### src/rtl/activation_scheduler.sv
// Round-robin arbiter/sequencer sharing one activation engine among NUM_REQ requesters.
// Runs the enable/done handshake and returns a one-cycle ack or timeout err to the winner.
`timescale 1ns/1ps
module activation_scheduler #(
  parameter int unsigned NUM_REQ = 4,
  parameter int unsigned FUNC_W  = 2,
  parameter int unsigned TIMEOUT = 255,
  parameter int unsigned CNT_W   = 8
) (
  input  logic                       clk,
  input  logic                       reset,
  input  logic [NUM_REQ-1:0]         req,
  input  logic [NUM_REQ*FUNC_W-1:0]  req_func,
  output logic [NUM_REQ-1:0]         gnt,
  output logic [NUM_REQ-1:0]         ack,
  output logic [NUM_REQ-1:0]         err,
  output logic                       act_enable,
  output logic [FUNC_W-1:0]          act_func,
  output logic [$clog2(NUM_REQ)-1:0] act_src_sel,
  input  logic                       act_done,
  output logic                       busy
);

  localparam int unsigned SEL_W = $clog2(NUM_REQ);

  typedef enum logic [1:0] {
    S_IDLE  = 2'd0,
    S_GRANT = 2'd1,
    S_RUN   = 2'd2,
    S_DRAIN = 2'd3
  } state_e;

  state_e             state_q, state_d;
  logic [NUM_REQ-1:0] gnt_q, gnt_d;
  logic [NUM_REQ-1:0] ack_q, ack_d;
  logic [NUM_REQ-1:0] err_q, err_d;
  logic               enable_q, enable_d;
  logic [FUNC_W-1:0]  func_q, func_d;
  logic [SEL_W-1:0]   sel_q, sel_d;
  logic [SEL_W-1:0]   last_q, last_d;
  logic [CNT_W-1:0]   cnt_q, cnt_d;
  logic               busy_q, busy_d;

  logic [SEL_W-1:0]   win_c;
  int unsigned        win_idx;
  logic [FUNC_W-1:0]  func_arr [NUM_REQ];

  for (genvar g = 0; g < NUM_REQ; g++) begin : g_func
    assign func_arr[g] = req_func[g*FUNC_W +: FUNC_W];
  end

  // Descending scan so the requester closest after last_q is the final assignment.
  always_comb begin
    win_c   = last_q;
    win_idx = 0;
    for (int unsigned i = NUM_REQ; i >= 1; i--) begin
      win_idx = (32'(last_q) + i) % NUM_REQ;
      if (req[SEL_W'(win_idx)]) win_c = SEL_W'(win_idx);
    end
  end

  always_comb begin
    state_d  = state_q;
    gnt_d    = gnt_q;
    ack_d    = '0;
    err_d    = '0;
    enable_d = enable_q;
    func_d   = func_q;
    sel_d    = sel_q;
    last_d   = last_q;
    cnt_d    = cnt_q;
    unique case (state_q)
      S_IDLE: begin
        if (|req) begin
          gnt_d   = NUM_REQ'(1) << win_c;
          sel_d   = win_c;
          func_d  = func_arr[win_c];
          state_d = S_GRANT;
        end
      end
      S_GRANT: begin
        enable_d = 1'b1;
        cnt_d    = '0;
        state_d  = S_RUN;
      end
      S_RUN: begin
        // Completion takes priority over a coincident timeout.
        if (act_done) begin
          enable_d = 1'b0;
          ack_d    = NUM_REQ'(1) << sel_q;
          state_d  = S_DRAIN;
        end else if (cnt_q == CNT_W'(TIMEOUT - 1)) begin
          enable_d = 1'b0;
          err_d    = NUM_REQ'(1) << sel_q;
          state_d  = S_DRAIN;
        end else begin
          cnt_d = cnt_q + CNT_W'(1);
        end
      end
      S_DRAIN: begin
        if (!act_done) begin
          gnt_d   = '0;
          last_d  = sel_q;
          state_d = S_IDLE;
        end
      end
      default: state_d = S_IDLE;
    endcase
    busy_d = (state_d != S_IDLE);
  end

  always_ff @(posedge clk or posedge reset) begin
    if (reset) begin
      state_q  <= S_IDLE;
      gnt_q    <= '0;
      ack_q    <= '0;
      err_q    <= '0;
      enable_q <= 1'b0;
      func_q   <= '0;
      sel_q    <= '0;
      last_q   <= SEL_W'(NUM_REQ - 1);
      cnt_q    <= '0;
      busy_q   <= 1'b0;
    end else begin
      state_q  <= state_d;
      gnt_q    <= gnt_d;
      ack_q    <= ack_d;
      err_q    <= err_d;
      enable_q <= enable_d;
      func_q   <= func_d;
      sel_q    <= sel_d;
      last_q   <= last_d;
      cnt_q    <= cnt_d;
      busy_q   <= busy_d;
    end
  end

  assign gnt         = gnt_q;
  assign ack         = ack_q;
  assign err         = err_q;
  assign act_enable  = enable_q;
  assign act_func    = func_q;
  assign act_src_sel = sel_q;
  assign busy        = busy_q;

endmodule

### config.mk
export PLATFORM = ihp-sg13g2
export DESIGN_NAME = activation_scheduler
export DESIGN_NICKNAME = d
export VERILOG_FILES = /design/src/rtl/activation_scheduler.sv
export SDC_FILE = /design/constraint.sdc
export NUM_CORES = 1
export LEC_CHECK = 0
export BUFFER_PORTS_ARGS = -buffer_cell sg13g2_buf_2
export CELL_PAD_IN_SITES_DETAIL_PLACEMENT = 0
export CELL_PAD_IN_SITES_GLOBAL_PLACEMENT = 1
export CORE_ASPECT_RATIO = 0.75
export CORE_MARGIN = 24
export CORE_UTILIZATION = 35
export DETAILED_ROUTE_END_ITERATION = 10
export GPL_TIMING_DRIVEN = 1
export PLACE_DENSITY = 0.71
export SYNTH_ARGS = -nofsm -noshare
export SYNTH_HDL_FRONTEND = slang
export SYNTH_SLANG_ARGS = --single-unit
### constraint.sdc
create_clock -name clk -period 1.1 [get_ports clk]
set_input_delay 0.33 -clock clk [delete_from_list [all_inputs] [get_ports clk]]
set_output_delay 0.33 -clock clk [all_outputs]
set_load 0.005 [all_outputs]
# --- Word level (Yosys, flattened, before mapping) ---
# Index checks and enable logic that the tools add are counted.
totals:
  output_inout_bits: 18
  wordCells: 77
  register_bits: 30
  input_bits: 15
op_classes:
  reduce_logical: 10
  add_sub_neg: 5
  bitwise_logic: 2
  order_cmp: 5
  shift: 2
  n_eq_ne: 9
  mux: 34
ops:
  columns: ["cell", "n"]
  rows:
  - ["two-way mux 4 bit", 7]
  - ["two-way mux 2 bit", 10]
  - ["two-way mux 8 bit", 2]
  - ["one-hot mux 8 bit (2 select lines)", 1]
  - ["< comparator 2 x 3 -> 1 bit, second input constant", 4]
  - ["adder 8 x 1 -> 8 bit, second input constant", 1]
  - ["binary-select mux 1 bit (select 2 bit)", 4]
  - ["== test 8 bit, second input constant", 1]
  - ["inequality test 2 bit, second input constant", 4]
  - ["one-hot mux 2 bit (4 select lines)", 1]
  - ["one-hot mux 4 bit (2 select lines)", 1]
  - ["<< shifter 1 x 2 -> 4 bit, first input constant", 2]
  - ["two-way mux 1 bit", 6]
  - ["AND reduction 2 bit", 3]
  - ["AND reduction 3 bit", 2]
  - ["nonzero test 2 bit", 3]
  - ["adder 2 x 1 -> 2 bit, second input constant", 2]
  - ["adder 2 bit, second input constant", 2]
  - ["binary-select mux 2 bit (select 2 bit)", 1]
  - ["== test 2 bit, second input constant", 2]
  - ["OR reduction 4 bit", 1]
  - ["greater-or-equal comparator 3 bit, second input constant", 1]
  - ["inequality test 3 bit, second input constant", 1]
  - ["NOT 2 -> 3 bit", 1]
  - ["4 further kinds", 4]

# --- Longest topological paths before layout ---
# Gate-level depths: netlist of run 1.
depth:
  ltp_word: 11
  ltp_mapped: 6
  depth_no_buf: 5

# --- Worst setup path before layout of run 1 ---
# OpenSTA, ideal clock, no wires.
synth_timing:
  path_type: "input port to flip-flop"
  from: "input port req[3]"
  to: "register func_q[1], in the netlist act_func[1]"
  path_slack_ps: -48
  cell_stages: 5
  setup_ps: 139
  arrival_time_ps: 1010
  path_buffers: 1
  t_required_ps: 961
  cell_sequence: "mux2_2 > a221oi_1 > buf_2 > mux2_1 > a221oi_1"
synth_between:
  elab_chain_len: 10
  elab_cells_between_ends: 18
  cone_classes: "mux (15); bitwise (1); reduce/logical (2)"
synth_lines:
  columns: ["element", "line_no", "text"]
  rows:
  - ["start, declared", "12", "input logic [NUM_REQ-1:0] req,"]
  - ["binary-select mux 1 bit (select 2 bit)", "58", "if (req[SEL_W'(win_idx)]) win_c = SEL_W'(win_idx);"]
  - ["two-way mux 1 bit (implied by the code)", "58", null]
  - ["two-way mux 2 bit (4 in a row)", "58", null]
  - ["NOT 2 -> 3 bit (implied by the code)", "77", "func_d = func_arr[win_c];"]
  - ["binary-select mux 2 bit (select 2 bit)", "77", null]
  - ["two-way mux 2 bit (implied by the code) (2 in a row)", "77", null]
  - ["end signal, assigned", "130", "func_q <= func_d;"]
  - ["end, declared", "38", "logic [FUNC_W-1:0] func_q, func_d;"]
# Parallel ways exist; a longest one is shown, timed or not. The select of a mux whose other input is x is not followed.
# A chain may end at the register's enable or synchronous reset.

# --- Final worst setup path of run 1 ---
layout_timing:
  from: "register last_q[1]"
  to: "register func_q[0], in the netlist act_func[0]"
layout_between:
  elab_chain_len: 11
  elab_cells_between_ends: 20
  cone_classes: "add/sub (4); mux (15); bitwise (1)"
layout_lines:
  columns: ["element", "line_no", "text"]
  rows:
  - ["start, declared", "40", "logic [SEL_W-1:0] last_q, last_d;"]
  - ["start signal, assigned", "121", "last_q <= SEL_W'(NUM_REQ - 1);"]
  - ["start signal, assigned", "132", "last_q <= last_d;"]
  - ["adder 2 x 1 -> 2 bit", "57", "win_idx = (32'(last_q) + i) % NUM_REQ;"]
  - ["binary-select mux 1 bit (select 2 bit)", "58", null]
  - ["two-way mux 1 bit (implied by the code)", "58", null]
  - ["two-way mux 2 bit (3 in a row)", "58", null]
  - ["two-way mux 2 bit *", "58", null]
  - ["NOT 2 -> 3 bit (implied by the code) *", "77", null]
  - ["binary-select mux 2 bit (select 2 bit) *", "77", null]
  - ["two-way mux 2 bit (implied by the code) * (2 in a row)", "77", null]
# Mark *: on every way between the ends. The rest lies on a longest branch, timed or not. The select of a mux whose other input is x is not followed.

==> qor.yml, run 1 <==
grt_pass1_vias: 1407
hold_viol_final: 0
clk-insertion-delay-late_ns: 0.22
die_height_um: 125
path_buf_inv: 1
fmax_mhz: 919
setup_viol: 0
fin_skew_ns: 0.00739
synthXorXnorAreaFrac_pct: 0
critPathRequiredTime_ns: 1.18
multi_input_area_mm2: 0.00113
grt_use_total_pct: 4.39
path_clk_slew_ns: 0.04
grt_remaining_overflow: 0
crit_family: "multiplexers"
wirelength_um: 5820
cp_max_fo: 5
pin_count: 33
dr.pass1.iters: 6
avgSynthCellArea_um2: 15.9
cts-root-buf: "buf_4"
hold_class: "reg2reg"
post_dp_cell_area_mm2: 0.00325
tightest_slew_ns: 0.274
ys_warn_count: 1
gp_congestion: 0.478
synth_cells: 172
dp_cells: 226
slowest_stage: "dfrbpq_2"
drc: 0
grt_first_pass_wirelength_um: 9090
die_area_mm2: 0.0187
layout_min_cycle_time_ns: 1.09
nWellTaps: 0
synthSimpleGateAreaFrac_pct: 24.7
fin_crit_sh_pct: 98.9
num_antenna_cells: 0
io_buffers: 32
max_slew_margin_pct: 89.1
grt_max_degree: 9
wl_per_cell_um: 24.5
p_leak_uw: 0.259
cap_violations: 0
arrival_ns: 1.17
max_stage_delay_ns: 0.20
cp_common_cell: "a221oi_1"
drt_first_iter_violations: 109
rsz0062_at_grt: "yes"
muxShareOfSynthArea_pct: 3.38
drv_slew: 0
critPathKind: "reg2reg"
seqCellArea_mm2: 0.00148
nFillCells: 445
synth_comb_area_leader: "simple AND/OR/NAND/NOR gates"
h-tree-depth: 3
hold_buffers: 0
fin_area_mm2: 0.00342
clockBufferDepth: 2
cp-end-kind: "flip-flop"
drv_fanout: 0
dpl.hpwl_um: 4560
vias: 1435
drive_gt1_share_pct: 24.4
row_count: 19
vdd_drop_max_mv: 15.0
synthFlopType: "dfrbpq_1"
startpoint_type: "flip-flop"
syn_area_mm2: 0.00274
fin_util_pct: 46.8
grt_antenna_before_repair: 0
status: "complete, no violations"
vias_per_cell: 6.03
core_mm2: 0.00731
synth_cell_types: 23
synth_compound_area_share_pct: 12.8
syn_nets: 187
drt.antenna.violating_nets: 0
final_cells: 238
ys_seq_area_share_pct: 53.6
ys_ff_latch: 30
final_nets: 253
initial_core_util_pct: 37.5
clock_sinks: 30
crit_chain: "mux2_2 > a221oi_1 > buf_2 > mux2_1 > a221oi_1"
areaGrowthSynthToFinish_pct: 24.7
cts-buffers-inserted: 9
powerDensity_mw_per_mm2: 1080
fp.dieW_um: 150
tritoncts: "built"
-- metrics by stage --
stage,power (uW),hold WS (ns),setup TNS (ns),setup slack (ns)
floorplan,2640,0.269,-0.0968,-0.0484
global placement,3060,0.278,-1.14,-0.159
detailed placement,3110,0.276,-1.18,-0.172
CTS,3700,0.292,0,0.00114
global route,3920,0.320,-0.264,-0.0526
finish,3700,0.288,0,0.0116
-- worst paths after layout --
path	start	end	slack, ns	depth (start not counted)
hold / removal	act_enable$_DFFE_PP0P_	act_enable$_DFFE_PP0P_	0.29	2
setup / recovery	last_q[1]$_DFFE_PP1P_	act_func[0]$_DFFE_PP0P_	0.01	5
max in group asynchronous	reset	busy$_DFF_PP0_	0.38	3
min in group asynchronous	reset	last_q[0]$_DFFE_PP1P_	0.53	2
hold reg to reg	act_enable$_DFFE_PP0P_	act_enable$_DFFE_PP0P_	0.29	2
setup reg to reg	last_q[1]$_DFFE_PP1P_	act_func[0]$_DFFE_PP0P_	0.01	5
-- cell usage after synthesis (5+ instances only) --
master | count | area (um2)
dfrbpq_1 | 30 | 1470
nor2b_1 | 5 | 45.4
nand2_1 | 13 | 94.3
nor3_1 | 11 | 99.8
inv_1 | 16 | 87.1
o21ai_1 | 21 | 191
nand3_1 | 11 | 99.8
a21oi_1 | 10 | 90.7
nor2_1 | 15 | 109
nand2b_1 | 5 | 45.4
buf_1 | 5 | 36.3
-- kinds of logic after synthesis --
kind of cell | count (synthesis)
flip-flops | 30
multiplexers | 5
buffers and inverters | 24
AO/OA/AOI/OAI | 36
AND/OR/NAND/NOR | 77
-- flip-flops by register name, indices dropped and copies added, names as in the netlist --
signal	flops
cnt_q	8
last_q	2
ack	4
busy	1
act_enable	1
err	4
act_func	2
gnt	4
state_q	2
act_src_sel	2
-- worst register-to-register path: stages (launching register included) --
cell and delay [ns]:
dfrbpq_2 0.20, mux2_2 0.18, a221oi_1 0.13, buf_2 0.14, mux2_1 0.18, a221oi_1 0.13
-- area by class of cell --
| class | count | share of cell area, % |
|---|---|---|
| Clock buffer | 9 | 3.82 |
| Timing Repair Buffer | 63 | 17.0 |
| Multi-Input combinational cell | 118 | 33.1 |
| Sequential cell | 30 | 43.2 |
| Clock inverter | 2 | 0.318 |
| Inverter | 16 | 2.55 |
-- routing by layer --
metal	track usage, %	routed length (um)	up-vias
Metal2	11.2	3140	651
Metal5	0	3	-
Metal1	-	-	745
Metal4	0	139	2
Metal3	6.82	2540	37
-- placed cells by master (no fill, tap or decap), drive strengths merged --
cell type and n:
buf 72, dfrbpq 30, o21ai 21, inv 18, nor2 15, nand2 13
nand3 11, nor3 11, a21oi 10, nor2b 6, nand2b 5, mux2 5
a221oi 4, nor4 4, and2 4, nand3b 3, nand4 2, or2 2
or3 1, a21o 1
-- where the power goes --
part	total [uW]	switching (uW)	internal, uW
sequential	2080	179	1910
clock	571	266	304
combinational	1040	543	497
-- what timing repair did --
item | in CTS | in global routing
endpoints found under the setup margin | 6 | 9
cloned | 0 | 0
resized for setup | 2 | 5
setup buffers | 1 | 0
pin swaps | 2 | 2
(Power assumes the default switching activity.)
==> run 2, diff against run 1 <==
--- a/config.mk
+++ b/config.mk
@@ -9,11 +9,11 @@
 export CELL_PAD_IN_SITES_DETAIL_PLACEMENT = 0
 export CELL_PAD_IN_SITES_GLOBAL_PLACEMENT = 1
 export CORE_ASPECT_RATIO = 0.75
-export CORE_MARGIN = 24
+export CORE_MARGIN = 20
 export CORE_UTILIZATION = 35
 export DETAILED_ROUTE_END_ITERATION = 10
 export GPL_TIMING_DRIVEN = 1
-export PLACE_DENSITY = 0.71
+export PLACE_DENSITY = 0.69
 export SYNTH_ARGS = -nofsm -noshare
 export SYNTH_HDL_FRONTEND = slang
 export SYNTH_SLANG_ARGS = --single-unit
==> constraint.sdc (replaced) <==
create_clock -name clk -period 1.4 [get_ports clk]
set_input_delay 0.42 -clock clk [delete_from_list [all_inputs] [get_ports clk]]
set_output_delay 0.42 -clock clk [all_outputs]
set_load 0.005 [all_outputs]
==> run 2 against run 1 <==
Effect of this change:
- clock power fell by 22%
- cell count fell by 5.0%
- die area decreased by 11%
- combinational power decreased by 31%
- cell area is 3.8% lower
- sequential share of layout area up 1.5 points
- power is 24% lower
- fmax shrank 11%
- global-route usage rose by 0.070 points
- clock skew is essentially flat
- routed wire length decreased by 12%
==> qor.yml, run 2 (same netlist as run 1, synthesis figures left out) <==
cts-root-buf: "buf_4"
drt_first_iter_violations: 86  # -21%
pin_count: 33  # unchanged
reg2regPathDepth: 5  # unchanged
vias: 1350  # -5.9%
gp_congestion: 0.509  # +6.4%
cts-resized-gates: 0  # -2
h-tree-depth: 3  # unchanged
grt_max_degree: 9  # unchanged
drc: 0  # unchanged
postCtsSetupRepairBufs: 0  # -1
final_cell_mix: "buf_2, dfrbpq_1, o21ai_1"
hold_class: "reg2reg"
clock_sinks: 30  # unchanged
post_dp_cell_area_mm2: 0.00315  # -3.1%
die_height_um: 117  # -6.4%
min_delay_path_depth: 2  # unchanged
max_slew_margin_pct: 90.4  # +1.3 points
cp_common_cell: "a221oi_1"
cp_max_fo: 8  # +3
vdd_drop_max_mv: 6.01  # -60%
rsz0062_at_grt: "no"
wirelength_um: 5150  # -12%
path_buf_inv: 1  # unchanged
powerDensity_mw_per_mm2: 854  # -21%
cts-buffers-inserted: 9  # unchanged
row_count: 19  # unchanged
tightest_slew_ns: 0.240  # -0.0335 ns
path_clk_slew_ns: 0.04  # about the same
wl_per_cell_um: 22.8  # -6.9%
cap_violations: 0  # unchanged
hold_viol_final: 0  # unchanged
die_area_mm2: 0.0166  # -11%
top_register: "cnt_q"
nWellTaps: 0  # unchanged
drt.antenna.violating_nets: 0  # unchanged
arrival_ns: 1.30  # +0.13 ns
largest_reg_flops: 8  # unchanged
p_leak_uw: 0.266  # +2.7%
hold_end: "gnt[3]$_DFFE_PP0P_"
areaGrowthSynthToFinish_pct: 19.9
hp-start: "gnt[3]$_DFFE_PP0P_"
clockBufferDepth: 2  # unchanged
crit_chain: "mux2_2 > a221oi_1 > buf_2 > mux2_1 > a221oi_1"
grt_use_total_pct: 4.46  # +0.070 points
clk-insertion-delay-late_ns: 0.22  # about the same
drv_fanout: 0  # unchanged
critPathRequiredTime_ns: 1.48  # +0.30 ns
slowest_stage: "dfrbpq_1"
fmax_mhz: 819  # -11%
fp.dieW_um: 142  # -5.3%
setup_viol: 0  # unchanged
grt_first_pass_wirelength_um: 8240  # -9.3%
drive_gt1_share_pct: 21.7  # -2.7 points
status: "complete, no violations"
tritoncts: "built"
fin_setup_tns_ns: 0  # unchanged
dpl.hpwl_um: 3970  # -13%
grt_pass1_vias: 1413  # +0.43%
hold_buffers: 0  # unchanged
fin_skew_ns: 0.00725  # -0.000142 ns
core_mm2: 0.00731  # unchanged
grt_remaining_overflow: 0  # unchanged
cp-end-kind: "flip-flop"
vias_per_cell: 5.97  # -0.93%
startpoint_type: "flip-flop"
final_nets: 241  # -4.7%
critPathKind: "reg2reg"
fin_area_mm2: 0.00329  # -3.8%
crit_family: "multiplexers"
r2r_start: "last_q[1]$_DFFE_PP1P_"
max_stage_delay_ns: 0.27  # +0.07 ns
num_antenna_cells: 0  # unchanged
final_common_cell: "buf_2"
timing.rr.end: "act_func[0]$_DFFE_PP0P_"
dr.pass1.iters: 4  # -2
drv_slew: 0  # unchanged
grt_antenna_before_repair: 0  # unchanged
io_buffers: 32  # unchanged
layout_min_cycle_time_ns: 1.22  # +0.132 ns
fin_crit_sh_pct: 87.2  # -12 points
initial_core_util_pct: 37.5  # unchanged
r2r_slack_ns: 0.18  # +0.17 ns
nFillCells: 452  # +1.6%
[run 2: how the worst max path moves through the flow]
stage / to / slack, ns / cells past startpoint / startpoint
floorplan: act_func[1]$_DFFE_PP0P_ / 0.16 / 5 / req[3]
global placement: act_func[0]$_DFFE_PP0P_ / 0.04 / 6 / req[3]
detailed placement: act_func[0]$_DFFE_PP0P_ / 0.01 / 6 / req[3]
CTS: act_func[0]$_DFFE_PP0P_ / 0.16 / 5 / last_q[1]$_DFFE_PP1P_
global route: act_func[0]$_DFFE_PP0P_ / 0.11 / 5 / last_q[1]$_DFFE_PP1P_
finish: act_func[0]$_DFFE_PP0P_ / 0.18 / 5 / last_q[1]$_DFFE_PP1P_
[run 2: cell type report]
class                           instances  area, um2  area share [%]
Multi-Input combinational cell        118       1120            34.1
Clock buffer                            9        131            3.97
Timing Repair Buffer                   51        468            14.2
Sequential cell                        30       1470            44.7
Clock inverter                          2       10.9           0.331
Inverter                               16       87.1            2.65
[run 2: metal layers]
layer / GRT usage (%) / wire, um / up-vias
Metal1: - / - / 721
Metal3: 8.17 / 2550 / 12
Metal5: 0 / 0 / -
Metal4: 0 / 34 / 0
Metal2: 9.81 / 2570 / 617
[run 2: where the power goes]
| part | total, uW | internal, uW | switching, uW |
|---|---|---|---|
| Clock | 447 | 239 | 208 |
| Sequential | 1640 | 1490 | 150 |
| Combinational | 721 | 342 | 378 |
| Total | 2810 | 2070 | 736 |
[run 2: per-stage QoR]
| step | utilization (%) | instances | hold WS [ns] | power (uW) | setup WS, ns |
|---|---|---|---|---|---|
| 5_1_grt | 45.0 | 226 | 0.329 | 2970 | 0.107 |
| 6_report | 45.0 | 226 | 0.301 | 2810 | 0.179 |
| 4_1_cts | 45.0 | 226 | 0.308 | 2840 | 0.164 |
| 2_1_floorplan | - | 172 | 0.269 | 2070 | 0.162 |
| 3_5_place_dp | 43.0 | 215 | 0.285 | 2380 | 0.0106 |
| 3_3_place_gp | 43.0 | 215 | 0.280 | 2360 | 0.0432 |
[run 2: worst reg2reg max path, stage delays in order (launching register included)]
cell and delay (ns):
dfrbpq_1 0.27, mux2_2 0.21, a221oi_1 0.13, buf_2 0.15, mux2_1 0.17, a221oi_1 0.15
==> run 3, diff against run 2 <==
--- a/config.mk
+++ b/config.mk
@@ -13,7 +13,7 @@
 export CORE_UTILIZATION = 35
 export DETAILED_ROUTE_END_ITERATION = 10
 export GPL_TIMING_DRIVEN = 1
-export PLACE_DENSITY = 0.69
+export PLACE_DENSITY_LB_ADDON = 0.2
 export SYNTH_ARGS = -nofsm -noshare
 export SYNTH_HDL_FRONTEND = slang
 export SYNTH_SLANG_ARGS = --single-unit
==> run 3 against run 2 <==
Effect of this change:
- clock skew is 0.00057 ns lower
- worst hold slack lost 0.0080 ns
- critical path depth unchanged
- via count decreased by 1.5%
- core utilization shrank 0.30 points
- global-route usage up 0.36 points
- first-iteration DRC count fell by 51%
- non-clock buffer count is the same
- cell area fell by 0.66%
- critical path type unchanged
- critical endpoint is now act_func[1]$_DFFE_PP0P_
- largest cell class unchanged
- largest power group unchanged
==> qor.yml, run 3 (same netlist as run 1, synthesis figures left out) <==
max_slew_margin_pct: 90.6  # +0.16 points
drt_first_iter_violations: 42  # -51%
vias_per_cell: 5.88  # -1.5%
clock_sinks: 30  # unchanged
final_common_cell: "buf_2"
fin_setup_tns_ns: 0  # unchanged
rsz0062_at_grt: "no"
drv_fanout: 0  # unchanged
cap_violations: 0  # unchanged
drv_slew: 0  # unchanged
slowest_stage: "dfrbpq_1"
wl_per_cell_um: 24.3  # +6.7%
dr.pass1.iters: 4  # unchanged
cts-root-buf: "buf_4"
max_stage_delay_ns: 0.26  # about the same
p_leak_uw: 0.265  # -0.47%
fp.dieW_um: 142  # unchanged
cp_max_fo: 8  # unchanged
setup_viol: 0  # unchanged
crit_family: "multiplexers"
cts-resized-gates: 0  # unchanged
tightest_slew_ns: 0.236  # -0.00412 ns
comb_power_share_pct: 26.1  # +0.4 points
fin_skew_ns: 0.00668  # -0.000573 ns
num_antenna_cells: 0  # unchanged
hold_viol_final: 0  # unchanged
grt_pass1_vias: 1392  # -1.5%
grt_use_total_pct: 4.82  # +0.36 points
largest_reg_flops: 8  # unchanged
io_buffers: 32  # unchanged
grt_antenna_before_repair: 0  # unchanged
p_switching_uw: 747  # +1.5%
crit_chain: "mux2_2 > a221oi_1 > buf_2 > mux2_1 > a221oi_1"
cp-end-kind: "flip-flop"
startpoint_type: "flip-flop"
critPathKind: "reg2reg"
path_clk_slew_ns: 0.04  # about the same
tritoncts: "built"
arrival_ns: 1.29  # about the same
cts-buffers-inserted: 9  # unchanged
drive_gt1_share_pct: 19.9  # -1.8 points
critPathRequiredTime_ns: 1.48  # about the same
switching_share_pct: 26.5  # +0.25 points
grt_first_pass_wirelength_um: 8700  # +5.5%
grt_remaining_overflow: 0  # unchanged
power.share.sequential_pct: 58.2  # -0.2 points
gp_congestion: 0.472  # -7.1%
layout_min_cycle_time_ns: 1.21  # -0.0112 ns
vdd_drop_max_mv: 8.58  # +43%
pin_count: 33  # unchanged
p_total_uw: 2820  # +0.50%
drc: 0  # unchanged
setup_ws_ns: 0.190  # +0.0112 ns
status: "complete, no violations"
top_register: "cnt_q"
clk-insertion-delay-late_ns: 0.22  # about the same
pwr-share-clk_pct: 15.7  # -0.2 points
h-tree-depth: 3  # unchanged
fin_crit_sh_pct: 86.4  # -0.80 points
die_height_um: 117  # unchanged
initial_core_util_pct: 37.5  # unchanged
die_area_mm2: 0.0166  # unchanged
dpl.hpwl_um: 4320  # +8.7%
cp_common_cell: "a221oi_1"
hold_buffers: 0  # unchanged
preCtsSetupSlack_ns: 0.00999  # -0.000588 ns
areaGrowthSynthToFinish_pct: 19.1
vias: 1330  # -1.5%
hold_class: "reg2reg"
drt.antenna.violating_nets: 0  # unchanged
power.internal_uw: 2070  # +0.16%
core_mm2: 0.00731  # unchanged
wirelength_um: 5500  # +6.7%
final_cell_mix: "buf_2, dfrbpq_1, o21ai_1"
row_count: 19  # unchanged
clockBufferDepth: 2  # unchanged
postCtsSetupRepairBufs: 0  # unchanged
grt_max_degree: 9  # unchanged
fmax_mhz: 827  # +0.93%
powerDensity_mw_per_mm2: 864  # +1.2%
nWellTaps: 0  # unchanged
path_buf_inv: 1  # unchanged
final_nets: 241  # unchanged
## run 3: worst paths after layout
| check | from | to | slack, ns | cells after the start |
|---|---|---|---|---|
| worst max-delay path | last_q[1]$_DFFE_PP1P_ | act_func[1]$_DFFE_PP0P_ | 0.19 | 5 |
| worst min-delay path | act_enable$_DFFE_PP0P_ | act_enable$_DFFE_PP0P_ | 0.29 | 2 |
| worst max register to register | last_q[1]$_DFFE_PP1P_ | act_func[1]$_DFFE_PP0P_ | 0.19 | 5 |
| worst min register to register | act_enable$_DFFE_PP0P_ | act_enable$_DFFE_PP0P_ | 0.29 | 2 |
| max in group asynchronous | reset | cnt_q[7]$_DFFE_PP0P_ | 0.58 | 3 |
| min in group asynchronous | reset | gnt[1]$_DFFE_PP0P_ | 0.55 | 2 |
## run 3: power groups by stage
| stage | registers (uW) | clock network, uW | logic [uW] |
|---|---|---|---|
| finish | 1640 | 444 | 735 |
| global route | 1670 | 490 | 834 |
| CTS | 1640 | 460 | 749 |
| detailed placement | 1650 | 0 | 744 |
| global placement | 1640 | 0 | 721 |
| floorplan | 1610 | 0 | 463 |
## run 3: cell type report
class	count	area [um2]
fill	461	4040
sequential	30	1470
multi-input combinational	118	1120
timing repair buffer	51	446
clock buffer	9	131
inverter	16	87.1
clock inverter	2	10.9
## run 3: per-layer routing
layer   wire length (um)  up-vias  global-route usage, %
Metal5                 0        -                      0
Metal2              2900      596                   11.9
Metal1                 -      722                      -
Metal3              2490       12                   7.83
Metal4               106        0                      0
## run 3: through the flow
step,hold WS [ns],utilization [%],instances,cell area (um2)
global route,0.318,44.7,226,3270
global placement,0.279,42.8,215,3120
floorplan,0.269,-,172,2740
CTS,0.299,44.7,226,3270
finish,0.293,44.7,226,3270
detailed placement,0.283,42.8,215,3120
## run 3: worst reg2reg max path, stage delays in order (launching register included)
cell and delay [ns]:
dfrbpq_1 0.26, mux2_2 0.21, a221oi_1 0.13, buf_2 0.15, mux2_1 0.18, a221oi_1 0.14
